**config.mk**
```make
export PLATFORM = ihp-sg13g2
export DESIGN_NAME = uart_rx
export DESIGN_NICKNAME = d
export VERILOG_FILES = /design/src/rtl/uart_rx.sv
export SDC_FILE = /design/constraint.sdc
export NUM_CORES = 1
export LEC_CHECK = 0
export ABC_CLOCK_PERIOD_IN_PS = 1600
export BUFFER_PORTS_ARGS = -buffer_cell sg13g2_buf_2
export CAP_MARGIN = 25
export CORE_ASPECT_RATIO = 0.75
export CORE_MARGIN = 24
export CORE_UTILIZATION = 30
export DETAILED_ROUTE_END_ITERATION = 10
export HOLD_SLACK_MARGIN = 0.03
export SYNTH_ARGS = -nofsm -noshare
export SYNTH_HDL_FRONTEND = slang
export SYNTH_SLANG_ARGS = --single-unit
```
**constraint.sdc**
```tcl
create_clock -name clk -period 1.6 [get_ports clk]
set_input_delay 0.32 -clock clk [delete_from_list [all_inputs] [get_ports clk]]
set_output_delay 0.32 -clock clk [all_outputs]
set_load 0.02 [all_outputs]
```
**src/rtl/uart_rx.sv**
```systemverilog
// -----------------------------------------------------------------------------
// uart_rx -- 8N1 UART receiver (8E1 when UART_RX_PARITY_EN is defined)
//
// Samples the asynchronous uart_rxd pin in the clk domain, qualifies the start
// bit at its centre, samples each data bit at mid-bit and checks the stop bit.
// A good byte is presented on data with a single-cycle data_valid strobe; a low
// stop bit gives a single-cycle frame_err strobe and the byte is dropped.
//
// Optional feature macro: UART_RX_PARITY_EN
//   defined   : even parity bit between bit 7 and the stop bit, parity_err port
//   undefined : plain 8N1, no parity state and no parity_err port
//
// Ports
//   clk          in   1  system clock
//   rst          in   1  synchronous active-high reset
//   uart_rxd     in   1  asynchronous serial input, idle high
//   data         out  8  last good byte (LSB first on the wire)
//   data_valid   out  1  1-cycle pulse, data updated this cycle
//   frame_err    out  1  1-cycle pulse, stop bit sampled low
//   parity_err   out  1  1-cycle pulse, parity mismatch (UART_RX_PARITY_EN only)
//   busy         out  1  high whenever the receiver is not idle
// -----------------------------------------------------------------------------
module uart_rx #(
    parameter int  CLKS_PER_BIT = 433,
    localparam int CNT_W        = $clog2(CLKS_PER_BIT)
) (
    input  logic       clk,
    input  logic       rst,
    input  logic       uart_rxd,
    output logic [7:0] data,
    output logic       data_valid,
    output logic       frame_err,
`ifdef UART_RX_PARITY_EN
    output logic       parity_err,
`endif
    output logic       busy
);

    localparam logic [CNT_W-1:0] HALF = CNT_W'((CLKS_PER_BIT - 1) / 2);
    localparam logic [CNT_W-1:0] LAST = CNT_W'(CLKS_PER_BIT - 1);

    typedef enum logic [2:0] {
        S_IDLE   = 3'd0,
        S_START  = 3'd1,
        S_RECV   = 3'd2,
        S_STOP   = 3'd3,
        S_WAIT   = 3'd4
`ifdef UART_RX_PARITY_EN
        , S_PARITY = 3'd5
`endif
    } state_e;

    // Even-parity helper: XOR of all data bits.
    function automatic logic even_parity(input logic [7:0] v);
        return ^v;
    endfunction

    state_e           state_q;
    logic [CNT_W-1:0] cnt_q;
    logic [CNT_W-1:0] cnt_d;
    logic [2:0]       bit_idx_q;
    logic [7:0]       shift_q;
    logic [7:0]       data_q;
    logic             data_valid_q;
    logic             frame_err_q;
    logic             busy_q;
    logic             rxd_meta_q;
    logic             rxd_s_q;
    logic [1:0]       sync_vld_q;
    logic             armed_q;
`ifdef UART_RX_PARITY_EN
    logic             par_q;
    logic             parity_err_q;
`endif

    assign cnt_d = cnt_q + CNT_W'(1);

    // Synchronizer, bit-timing counter, receive FSM and registered strobes.
    always_ff @(posedge clk) begin
        if (rst) begin
            state_q      <= S_IDLE;
            cnt_q        <= '0;
            bit_idx_q    <= 3'd0;
            shift_q      <= 8'h00;
            data_q       <= 8'h00;
            data_valid_q <= 1'b0;
            frame_err_q  <= 1'b0;
            busy_q       <= 1'b0;
            rxd_meta_q   <= 1'b1;
            rxd_s_q      <= 1'b1;
            sync_vld_q   <= 2'b00;
            armed_q      <= 1'b0;
`ifdef UART_RX_PARITY_EN
            par_q        <= 1'b0;
            parity_err_q <= 1'b0;
`endif
        end else begin
            rxd_meta_q   <= uart_rxd;
            rxd_s_q      <= rxd_meta_q;
            // Marks when the synchronizer holds real line samples rather than
            // its reset value, so a line held low across reset is not
            // mistaken for a start edge.
            sync_vld_q   <= {sync_vld_q[0], 1'b1};
            data_valid_q <= 1'b0;
            frame_err_q  <= 1'b0;
`ifdef UART_RX_PARITY_EN
            parity_err_q <= 1'b0;
`endif
            case (state_q)
                S_IDLE: begin
                    cnt_q     <= '0;
                    bit_idx_q <= 3'd0;
                    // A start needs a genuine high-to-low transition: the
                    // line must have been seen high first (armed).
                    if (armed_q && !rxd_s_q) begin
                        state_q <= S_START;
                        busy_q  <= 1'b1;
                        armed_q <= 1'b0;
                    end else if (sync_vld_q[1] && rxd_s_q) begin
                        armed_q <= 1'b1;
                    end else begin
                        armed_q <= armed_q;
                    end
                end
                S_START: begin
                    if (cnt_q == HALF) begin
                        cnt_q <= '0;
                        if (!rxd_s_q) begin
                            state_q <= S_RECV;
                        end else begin
                            // Line went back high before mid start bit: glitch.
                            state_q <= S_IDLE;
                            busy_q  <= 1'b0;
                        end
                    end else begin
                        cnt_q <= cnt_d;
                    end
                end
                S_RECV: begin
                    if (cnt_q == LAST) begin
                        cnt_q              <= '0;
                        shift_q[bit_idx_q] <= rxd_s_q;
                        if (bit_idx_q == 3'd7) begin
                            bit_idx_q <= 3'd0;
`ifdef UART_RX_PARITY_EN
                            state_q   <= S_PARITY;
`else
                            state_q   <= S_STOP;
`endif
                        end else begin
                            bit_idx_q <= bit_idx_q + 3'd1;
                        end
                    end else begin
                        cnt_q <= cnt_d;
                    end
                end
`ifdef UART_RX_PARITY_EN
                S_PARITY: begin
                    if (cnt_q == LAST) begin
                        cnt_q   <= '0;
                        par_q   <= rxd_s_q;
                        state_q <= S_STOP;
                    end else begin
                        cnt_q <= cnt_d;
                    end
                end
`endif
                S_STOP: begin
                    // Decision is made at mid stop bit, so IDLE is back in
                    // time for a start bit that follows with no idle gap.
                    if (cnt_q == LAST) begin
                        cnt_q <= '0;
                        if (rxd_s_q) begin
                            state_q <= S_IDLE;
                            busy_q  <= 1'b0;
`ifdef UART_RX_PARITY_EN
                            if (even_parity(shift_q) != par_q) begin
                                parity_err_q <= 1'b1;
                            end else begin
                                data_q       <= shift_q;
                                data_valid_q <= 1'b1;
                            end
`else
                            data_q       <= shift_q;
                            data_valid_q <= 1'b1;
`endif
                        end else begin
                            frame_err_q <= 1'b1;
                            state_q     <= S_WAIT;
                        end
                    end else begin
                        cnt_q <= cnt_d;
                    end
                end
                S_WAIT: begin
                    // Hold off on a break / stuck-low line until it idles high.
                    if (rxd_s_q) begin
                        state_q <= S_IDLE;
                        busy_q  <= 1'b0;
                    end else begin
                        state_q <= S_WAIT;
                    end
                end
                default: begin
                    state_q   <= S_IDLE;
                    busy_q    <= 1'b0;
                    cnt_q     <= '0;
                    bit_idx_q <= 3'd0;
                end
            endcase
        end
    end

    assign data       = data_q;
    assign data_valid = data_valid_q;
    assign frame_err  = frame_err_q;
    assign busy       = busy_q;
`ifdef UART_RX_PARITY_EN
    assign parity_err = parity_err_q;
`endif

endmodule

```
# --- Word-level counts from Yosys, hierarchy flattened ---
# Cells that the tools add are included.
classes:
  n_addsub: 2
  n_lt_le_gt_ge: 2
  eq_ne: 12
  mux: 27
  bitwise_logic: 4
  n_reduce_logical: 15
ops:
  columns: ["op", "n"]
  rows:
  - ["$pmux 9 s3", 1]
  - ["$mux 3", 8]
  - ["$mux 9", 2]
  - ["$pmux 3 s5", 1]
  - ["$mux 1", 10]
  - ["$ne 2x2->1 const B", 5]
  - ["$add 9x1->9 const B", 1]
  - ["$eq 9x8->1 const B", 1]
  - ["$eq 9x9->1 const B", 1]
  - ["$bwmux 8", 1]
  - ["$eq 3x2->1 const B", 2]
  - ["$eq 3x3->1 const B", 2]
  - ["$pmux 3 s2", 1]
  - ["$reduce_and 2->1", 3]
  - ["$reduce_or 3->1", 2]
  - ["$pmux 1 s5", 1]
  - ["$reduce_and 5->1", 1]
  - ["$lt 3x4->1 const B", 1]
  - ["$not 1->1", 4]
  - ["$reduce_and 4->1", 1]
  - ["$add 3x1->3 const B", 1]
  - ["$demux 1 s3", 1]
  - ["$eq 3x1->1 const B", 1]
  - ["$ge 3x1->1 const B", 1]
  - ["7 further kinds", 9]
word_totals:
  reg_bits: 39
  input_bits: 3
  output_inout_bits: 11

# --- Depth between registers and ports, before layout ---
# Gate-level depths: netlist of the first run.
depth:
  ltp_word: 5
  mapped_depth: 7
  depth_no_buf: 5

# --- Worst setup path before layout of the first run ---
# No wires, ideal clock.
synth_timing:
  path_kind: "flip-flop to flip-flop"
  startpoint: "register cnt_q[4]"
  endpoint: "register data_q[0], in the netlist data[0]"
  setup_time_ns: 0.117
  arrival_ns: 1.027
  required_time_ns: 1.483
  slack_ns: 0.457
  path_stages_with_launch: 8
  path_buffers: 2
  cell_sequence: "dfrbpq_1 nand2_2 or4_1 buf_4 or4_1 buf_4 mux2_1 and2_1"
synth_via:
  elab_chain_len: 2
synth_lines:
  columns: ["element", "line_no", "rtl"]
  rows:
  - ["from (decl)", "59", "logic [CNT_W-1:0] cnt_q;"]
  - ["from (signal assigned)", "136", "cnt_q <= cnt_d;"]
  - ["from (signal assigned)", "154", "cnt_q <= cnt_d;"]
  - ["from (signal assigned)", "192", "cnt_q <= cnt_d;"]
  - ["$eq 9x9->1", "171", "if (cnt_q == LAST) begin"]
  - ["$reduce_and 3->1 (no source line)", null, null]
  - ["to (signal assigned)", "184", "data_q <= shift_q;"]
  - ["to (decl)", "63", "logic [7:0] data_q;"]
# No other way between the ends.
# A chain may end at the register's enable or synchronous reset.

# --- Worst setup path after layout of the first run ---
# Ends and elaborated chain as after synthesis.

==> results of run 1 <==
per-stage QoR:
stage | cells | power (mW)
after global routing | 278 | 1.953
after detailed placement | 268 | 1.473
after global placement | 268 | 1.471
final | 278 | 1.889
after CTS | 278 | 1.903
after floorplan | 254 | 1.444
final cells by class:
class | count | area, um2
fillers | 763 | 7432
flip-flops and latches | 39 | 1911
multi-input cells | 155 | 1651
tie cells | 39 | 283.0
repair buffers | 23 | 192.3
clock buffers | 9 | 130.6
inverters | 12 | 65.32
clock inverters | 1 | 5.443
per-layer routing:
metal / vias to the layer above / share of wire, % / global-route usage [%]
Metal5: - / 0 / 0
Metal4: 0 / 1.2 / 0
Metal3: 30 / 54 / 6.809
Metal2: 709 / 45 / 6.967
Metal1: 857 / - / -
power groups by stage:
stage	registers, mW	logic [mW]	clock network (mW)
5_1_grt	1.34	0.129	0.479
3_3_place_gp	1.36	0.111	0
3_5_place_dp	1.36	0.112	0
2_1_floorplan	1.36	0.0879	0
6_report	1.34	0.115	0.429
4_1_cts	1.34	0.113	0.446
synthesized netlist by cell type, types with 2 or more instances:
cell type,instances
a21o_1,3
a21oi_1,15
a221oi_1,3
and2_1,13
and4_1,2
buf_1,5
buf_4,4
dfrbpq_1,39
inv_1,12
mux2_1,17
nand2_1,12
nand3_1,9
nand4_1,7
nor2_1,18
nor2b_1,12
nor2b_2,2
nor3_1,8
o21ai_1,11
or2_1,5
or4_1,2
xnor2_1,5
xor2_1,2
critical path: stages (launching register included):
cell and delay, ns:
dfrbpq_1 0.24, nand2_2 0.08, or4_1 0.25, or4_1 0.29
buf_2 0.16, mux2_1 0.15, and2_1 0.08
kinds of logic (layout without fill, tap and decap cells):
kind of cell	count (synthesis)	in the layout	synth area share, %
other	1	39	0.1946
muxes	17	17	8.273
AOI/OAI and AO/OA	33	33	8.807
buffers and inverters	21	45	4.282
xor gates and xnor gates	7	7	2.725
DFF	39	39	51.24
and+or+nand+nor	98	98	24.48
sequential cells by signal, indices dropped and copies added, names as in the netlist:
signal / count
data_valid: 1
armed_q: 1
cnt_q: 9
shift_q: 8
rxd_s_q: 1
rxd_meta_q: 1
data: 8
sync_vld_q: 2
state_q: 3
bit_idx_q: 3
frame_err: 1
busy: 1
path summary, 6_finish.rpt:
path / cells past startpoint / start / endpoint / slack [ns]
worst max-delay path: 6 / cnt_q[4] / data[0] / 0.23
worst max register to register: 6 / cnt_q[4] / data[0] / 0.23
worst min register to register: 1 / sync_vld_q[0] / sync_vld_q[1] / 0.26
worst min-delay path: 1 / sync_vld_q[0] / sync_vld_q[1] / 0.26
==> impl_metrics.env, run 1 <==
export IMPL_drv_fanout=0
export IMPL_ys_types=32
export IMPL_cts_buffers=9
export IMPL_intPower_mw=1.572
export IMPL_drc=0
export IMPL_setup_viol=0
export IMPL_cts_max_level=3
export IMPL_postCtsSetupRepairBufs=0
export IMPL_power_leakage_nw=474.2
export IMPL_crit_path_end_kind="flip-flop"
export IMPL_cts_resized=0
export IMPL_core_mm2=0.01167
export IMPL_gr_total_overflow=0
export IMPL_synth_warnings=1
export IMPL_area_delta_synth_final_pct=13.67
export IMPL_drv_cap=0
export IMPL_cp_arrival_ns=1.49
export IMPL_synth_largest_area_cell="dfrbpq_1"
export IMPL_fin_area_mm2=0.004238
export IMPL_wl_metal2_um=2792
export IMPL_setup_slack_ns=0.2282
export IMPL_grt_pass1_vias=1622
export IMPL_skew_ns=0.006397
export IMPL_drt_iter0_drc=70
export IMPL_cts_tree="built"
export IMPL_ioPinCount=14
export IMPL_wl_metal4_um=71
export IMPL_critPathMaxFanout=6
export IMPL_yosys_area_top_type_share_pct=51.24
export IMPL_final_cell_mix="39 x dfrbpq_1, 39 x tiehi, 18 x nor2_1, 17 x mux2_1, 15 x a21oi_1"
export IMPL_crit_path_start_kind="flip-flop"
export IMPL_vias=1596
export IMPL_synth_avg_cell_area_um2=17.26
export IMPL_pre_cts_ws_ns=0.2461
export IMPL_rows=24
export IMPL_p_switching_mw=0.3157
export IMPL_grt_pass1_wl_um=9986
export IMPL_maxSlewHeadroom_pct=84.17
export IMPL_worst_ep_required_time_ns=1.71
export IMPL_hpwlAfterDp_um=4823
export IMPL_fp_dieH_um=144.6
export IMPL_cts_hold_buf=0
export IMPL_p_clk_share_pct=22.7
export IMPL_peakVddDrop_mv=3.441
export IMPL_clk_path_buf_depth=2
export IMPL_synth_seq_cells=39
export IMPL_initial_core_util_pct=31.95
export IMPL_utilization_pct=36.32
export IMPL_grt_max_degree=9
export IMPL_wl_metal3_um=3304
export IMPL_post_drt_via_cell_ratio=5.741
export IMPL_grt_total_usage_pct=3.453
export IMPL_num_nets_final=282
export IMPL_netlist_area_mm2=0.003729
export IMPL_rsz0062_at_grt="no"
export IMPL_antenna_cells=0
export IMPL_postRouteAntennaNets=0
export IMPL_synth_cells=216
export IMPL_hold_path_class="flip-flop to flip-flop"
export IMPL_fp_dieArea_mm2=0.02555
export IMPL_pwr_share_seq_pct=71.2
export IMPL_tap_cells=0
export IMPL_status="complete, no violations"
export IMPL_gp_congestion=0.4735
export IMPL_drive_above_1_share_pct=10.43
export IMPL_ys_flop_type="dfrbpq_1"
export IMPL_seq_area_frac_synth_pct=51.24
export IMPL_drv_slew=0
export IMPL_power_density_mw_per_mm2=445.6
export IMPL_final_hold_violation_count=0
export IMPL_p_sw_share_pct=16.72
export IMPL_critical_path_class="flip-flop to flip-flop"
export IMPL_worst_pin_slew_ns=0.3968
export IMPL_power_frac_comb_pct=6.1
export IMPL_die_w_um=176.7
export IMPL_tns_ns=0
export IMPL_fmax_mhz=728.9
export IMPL_path_clk_slew_ns=0.04
export IMPL_cts_sinks=39
export IMPL_period_needed_ns=1.372
export IMPL_synth_area_top_cells="dfrbpq_1 51%, mux2_1 8.3%, a21oi_1 3.6%, nor2_1 3.5%, and2_1 3.2%"
export IMPL_totalWireLength_um=6168
export IMPL_antenna_found_initial=0
export IMPL_clockRootBuffer="buf_4"
export IMPL_io_buffer_count=13
export IMPL_clkLatencyLatePin_ns=0.23
export IMPL_whs_ns=0.2643
export IMPL_period_share_pct=85.74
export IMPL_wire_per_inst_um=22.19
export IMPL_drt_first_pass_iters=4
export IMPL_post_dp_cell_area_mm2=0.004102
(Power assumes the default switching activity.)
==> inputs of run 2 (changes only) <==
ABC_AREA = 1   (was unset)
CORE_MARGIN = unset   (was 24)
==> run 2 against run 1 <==
  * Non-clock buffer count fell by 4
  * Register-to-register slack improved by 0.12 ns
  * Maximum frequency rose by 9.3%
  * Critical endpoint is now data[7]
  * Clock skew fell by 0.0011 ns
==> impl_metrics.env, run 2 <==
export IMPL_status="complete, no violations"
export IMPL_vias=1532
export IMPL_initial_core_util_pct=30.99
export IMPL_crit_path_end_kind="flip-flop"
export IMPL_crit_path_start_kind="flip-flop"
export IMPL_synth_largest_area_cell="dfrbpq_1"
export IMPL_fp_dieH_um=128.3
export IMPL_setup_slack_ns=0.3445
export IMPL_hpwlAfterDp_um=4059
export IMPL_gr_total_overflow=0
export IMPL_critical_path_class="flip-flop to flip-flop"
export IMPL_power_density_mw_per_mm2=552.1
export IMPL_grt_metal2_usage_pct=8.714
export IMPL_synth_avg_cell_area_um2=15.07
export IMPL_fp_dieArea_mm2=0.02045
export IMPL_wl_metal3_um=2599
export IMPL_ys_types=23
export IMPL_maxSlewHeadroom_pct=89.67
export IMPL_yosys_area_top_type_share_pct=54.87
export IMPL_cts_buffers=9
export IMPL_path_clk_slew_ns=0.04
export IMPL_power_leakage_nw=455.7
export IMPL_drive_above_1_share_pct=11.56
export IMPL_synth_seq_cells=39
export IMPL_postCtsSetupRepairBufs=0
export IMPL_drv_cap=0
export IMPL_final_cell_mix="39 x nor2_1, 39 x dfrbpq_1, 39 x tiehi, 30 x inv_1, 25 x a21oi_1"
export IMPL_wire_per_inst_um=17.68
export IMPL_final_hold_violation_count=0
export IMPL_cts_max_level=3
export IMPL_clkLatencyLatePin_ns=0.23
export IMPL_die_w_um=159.4
export IMPL_setup_viol=0
export IMPL_tap_cells=0
export IMPL_drt_first_pass_iters=4
export IMPL_netlist_area_mm2=0.003482
export IMPL_wl_metal4_um=46
export IMPL_clk_path_buf_depth=2
export IMPL_cp_arrival_ns=1.36
export IMPL_grt_busiest_layer="Metal2"
export IMPL_synth_warnings=1
export IMPL_largest_reg_flops=9
export IMPL_grt_total_usage_pct=3.803
export IMPL_cts_tree="built"
export IMPL_fill_cells=762
export IMPL_tns_ns=0
export IMPL_whs_ns=0.2492
export IMPL_grt_util_metal3_pct=6.755
export IMPL_antenna_cells=0
export IMPL_period_needed_ns=1.255
export IMPL_ioPinCount=14
export IMPL_synth_cells=231
export IMPL_grt_util_metal4_pct=0
export IMPL_drt_iter0_drc=64
export IMPL_pre_cts_ws_ns=0.3484
export IMPL_cts_sinks=39
export IMPL_post_drt_via_cell_ratio=5.211
export IMPL_clockRootBuffer="buf_4"
export IMPL_drv_slew=0
export IMPL_grt_pass1_wl_um=8496
export IMPL_skew_ns=0.005320
export IMPL_largest_register="cnt_q"
export IMPL_totalWireLength_um=5198
export IMPL_cts_resized=0
export IMPL_antenna_found_initial=0
export IMPL_grt_max_degree=9
export IMPL_core_mm2=0.01123
export IMPL_rows=24
export IMPL_drc=0
export IMPL_synth_area_top_cells="dfrbpq_1 55%, nor2_1 8.1%, a21oi_1 6.5%, nand2_1 5.0%, inv_1 4.5%"
export IMPL_seq_area_frac_synth_pct=54.87
export IMPL_rsz0062_at_grt="no"
export IMPL_grt_pass1_vias=1600
export IMPL_io_buffer_count=13
export IMPL_critPathMaxFanout=8
export IMPL_ys_top_cells_by_count="39 x dfrbpq_1, 39 x nor2_1, 29 x inv_1"
export IMPL_drv_fanout=0
export IMPL_num_nets_final=298
export IMPL_gp_congestion=0.4530
export IMPL_period_share_pct=78.47
export IMPL_fmax_mhz=796.5
export IMPL_postRouteAntennaNets=0
export IMPL_area_delta_synth_final_pct=15.37
export IMPL_peakVddDrop_mv=7.903
export IMPL_ys_flop_type="dfrbpq_1"
export IMPL_wl_metal2_um=2553
export IMPL_worst_ep_required_time_ns=1.71
export IMPL_cts_hold_buf=0
export IMPL_hold_path_class="input port to flip-flop"
export IMPL_worst_pin_slew_ns=0.2591
## run 2: worst max-delay path, stage by stage, from the launching register on
cell and delay, ns:
dfrbpq_1 0.23, nand2_1 0.07, nor2_1 0.06, nand3_1 0.23, nor2_1 0.12, nand2_2 0.10
buf_1 0.16, o21ai_1 0.12, a21oi_1 0.05
## run 2: final timing paths
| check | from | to | slack [ns] | cells past startpoint |
|---|---|---|---|---|
| hold reg to reg | sync_vld_q[0] | sync_vld_q[1] | 0.26 | 1 |
| setup reg to reg | cnt_q[7] | data[7] | 0.34 | 8 |
| setup / recovery | cnt_q[7] | data[7] | 0.34 | 8 |
| hold / removal | uart_rxd | rxd_meta_q | 0.25 | 2 |
## run 2: logic make-up after synthesis
kind of cell | share of synthesized area (%)
and+or+nand+nor | 26.06
other | 0.2084
DFF | 54.87
buffers and inverters | 6.670
AOI/OAI and AO/OA | 11.78
xor gates and xnor gates | 0.4169
## run 2: through the flow
| step | utilization, % | power, mW | std cells | cell area (um2) |
|---|---|---|---|---|
| after floorplan | - | 1.733 | 269 | 3758 |
| after global placement | 34.54 | 1.815 | 284 | 3881 |
| after detailed placement | 34.54 | 1.812 | 284 | 3881 |
| after CTS | 35.76 | 2.238 | 294 | 4017 |
| after global routing | 35.76 | 2.332 | 294 | 4017 |
| final | 35.76 | 2.218 | 294 | 4017 |
## run 2: final cells by class
cell class | count | area [um2] | area share [%]
repair buffers | 19 | 161.5 | 4.020
inverters | 33 | 194.1 | 4.833
clock buffers | 9 | 130.6 | 3.252
tie cells | 39 | 283.0 | 7.046
flip-flops and latches | 39 | 1911 | 47.56
clock inverters | 1 | 5.443 | 0.1355
multi-input cells | 154 | 1332 | 33.15
## run 2: report_power, final
part           switching, mW  internal (mW)
sequential            0.0264           1.39
combinational          0.238          0.141
clock                  0.210          0.208
## run 2: per-layer routing
| metal | share of wire, % | vias to the layer above |
|---|---|---|
| Metal1 | - | 857 |
| Metal2 | 49 | 669 |
| Metal3 | 50 | 6 |
| Metal4 | 0.88 | 0 |
| Metal5 | 0 | - |
==> inputs of run 3 (changes only) <==
ABC_AREA = 0   (was 1)
ABC_CLOCK_PERIOD_IN_PS = 1100   (was 1600)
clock period = 1.1 ns   (was 1.6 ns; I/O delays follow)
==> run 3 against run 2 <==
  * The run now ends with negative setup slack unresolved
  * Setup slack got worse by 0.43 ns
  * Register-to-register slack got worse by 0.43 ns
  * Wire length rose by 30%
  * Clock power rose by 64%
  * Final area rose by 19%
  * Critical path depth fell by 3
  * Via count rose by 14%
  * Core utilization rose by 3.7 points
  * Power rose by 29%
  * Maximum frequency rose by 5.9%
  * Sequential cell count did not move
  * Critical path type unchanged
  * Critical endpoint unchanged
  * Highest routed layer unchanged
==> impl_metrics.env, run 3 (synthesis gave the netlist of run 1 again) <==
export IMPL_status="finished, violations left"
export IMPL_failed_checks="negative setup slack"
export IMPL_final_common_cell="buf_1"
export IMPL_fmax_mhz=843.5
export IMPL_rows=25
export IMPL_cts_tree="built"
export IMPL_drc=0
export IMPL_power_density_mw_per_mm2=597.8
export IMPL_fin_area_mm2=0.004785
export IMPL_peakVddDrop_mv=6.089
export IMPL_cts_hold_buf=0
export IMPL_crit_family="simple AND/OR/NAND/NOR gates"
export IMPL_largest_register="cnt_q"
export IMPL_drive_above_1_share_pct=19.64
export IMPL_clockRootBuffer="buf_4"
export IMPL_cts_buffers=9
export IMPL_num_nets_final=330
export IMPL_gp_congestion=0.4601
export IMPL_tap_cells=0
export IMPL_crit_path_end_kind="flip-flop"
export IMPL_io_buffer_count=13
export IMPL_drv_cap=0
export IMPL_fp_dieH_um=131.6
export IMPL_maxSlewHeadroom_pct=92.60
export IMPL_grt_pass1_wl_um=10640
export IMPL_skew_ns=0.003922
export IMPL_vias=1754
export IMPL_drv_slew=0
export IMPL_area_delta_synth_final_pct=28.32
export IMPL_power_leakage_nw=477.4
export IMPL_ioPinCount=14
export IMPL_period_share_pct=107.8
export IMPL_drv_fanout=0
export IMPL_path_clk_slew_ns=0.04
export IMPL_antenna_cells=0
export IMPL_post_drt_via_cell_ratio=5.299
export IMPL_final_cell_mix="46 x buf_1, 39 x tiehi, 32 x dfrbpq_1, 26 x buf_2, 17 x mux2_1"
export IMPL_cpMostUsedCell="or4_1"
export IMPL_setup_viol=23
export IMPL_worst_ep_required_time_ns=1.21
export IMPL_gr_total_overflow=0
export IMPL_final_hold_violation_count=0
export IMPL_post_dp_cell_area_mm2=0.004434
export IMPL_setup_slack_ns=-0.08553
export IMPL_cp_arrival_ns=1.30
export IMPL_path_cells="or4_1 -> or4_1 -> buf_8 -> mux2_1 -> and2_1"
export IMPL_grt_total_usage_pct=4.484
export IMPL_cts_sinks=39
export IMPL_period_needed_ns=1.186
export IMPL_drt_first_pass_iters=4
export IMPL_top_layer="Metal4"
export IMPL_worst_pin_slew_ns=0.1856
export IMPL_drt_iter0_drc=48
export IMPL_wire_per_inst_um=20.40
export IMPL_totalWireLength_um=6752
export IMPL_hold_path_class="input port to flip-flop"
export IMPL_critPathMaxFanout=6
export IMPL_clkLatencyLatePin_ns=0.23
export IMPL_antenna_found_initial=0
export IMPL_grt_max_degree=9
export IMPL_critical_path_class="flip-flop to flip-flop"
export IMPL_timing_critical_path_buf_inv=1
export IMPL_initial_core_util_pct=30.79
export IMPL_cts_max_level=3
export IMPL_die_w_um=163.7
export IMPL_cp_slowest_cell="or4_1"
export IMPL_wl_metal3_um=3372
export IMPL_largest_reg_flops=9
export IMPL_power_mw=2.860
export IMPL_rsz0062_at_grt="yes"
export IMPL_postRouteAntennaNets=0
export IMPL_whs_ns=0.1551
export IMPL_hpwlAfterDp_um=5230
export IMPL_grt_pass1_vias=1843
export IMPL_core_mm2=0.01211
export IMPL_fp_dieArea_mm2=0.02154
export IMPL_wl_metal4_um=127
export IMPL_crit_path_start_kind="flip-flop"
export IMPL_cp_slowest_stage_delay_ns=0.28
export IMPL_clk_path_buf_depth=2
export IMPL_wl_metal2_um=3252
run 3: per-stage QoR:
stage	setup TNS (ns)	utilization, %	worst slack, ns	std cells
2_1_floorplan	-0.05034	-	-0.006293	254
3_3_place_gp	-0.2852	36.61	-0.04013	308
3_5_place_dp	-0.6921	36.61	-0.07056	308
4_1_cts	-0.6389	38.46	-0.06864	326
5_1_grt	-2.768	39.51	-0.1809	331
6_report	-1.091	39.51	-0.08553	331
run 3: cell type report:
type                       count  area (um2)
fill                         765        7327
sequential                    39        1923
multi-input combinational    155        1722
timing repair buffer          71       618.7
tie                           39       283.0
clock buffer                  14       166.9
inverter                      12       65.32
clock inverter                 1       5.443
run 3: worst paths after layout:
kind | startpoint | endpoint | slack (ns) | depth (start not counted)
hold reg to reg | sync_vld_q[0] | sync_vld_q[1] | 0.26 | 1
setup reg to reg | cnt_q[1] | data[7] | -0.09 | 5
hold / removal | uart_rxd | rxd_meta_q | 0.16 | 2
setup / recovery | cnt_q[1] | data[7] | -0.09 | 5
run 3: timing repair:
action                                  CTS  global route
gates resized for setup                   4            20
pin swaps                                 7            16
endpoints found under the setup margin   24            33
setup buffers                             3             5
run 3: power by group:
part           internal (mW)  switching, mW
Combinational         0.0827          0.129
Sequential              1.94         0.0203
Clock                  0.353          0.332
run 3: per-layer routing:
layer   vias up  GRT usage (%)
Metal5        -              0
Metal1      958              -
Metal3       23          8.496
Metal2      773          9.467
Metal4        0              0
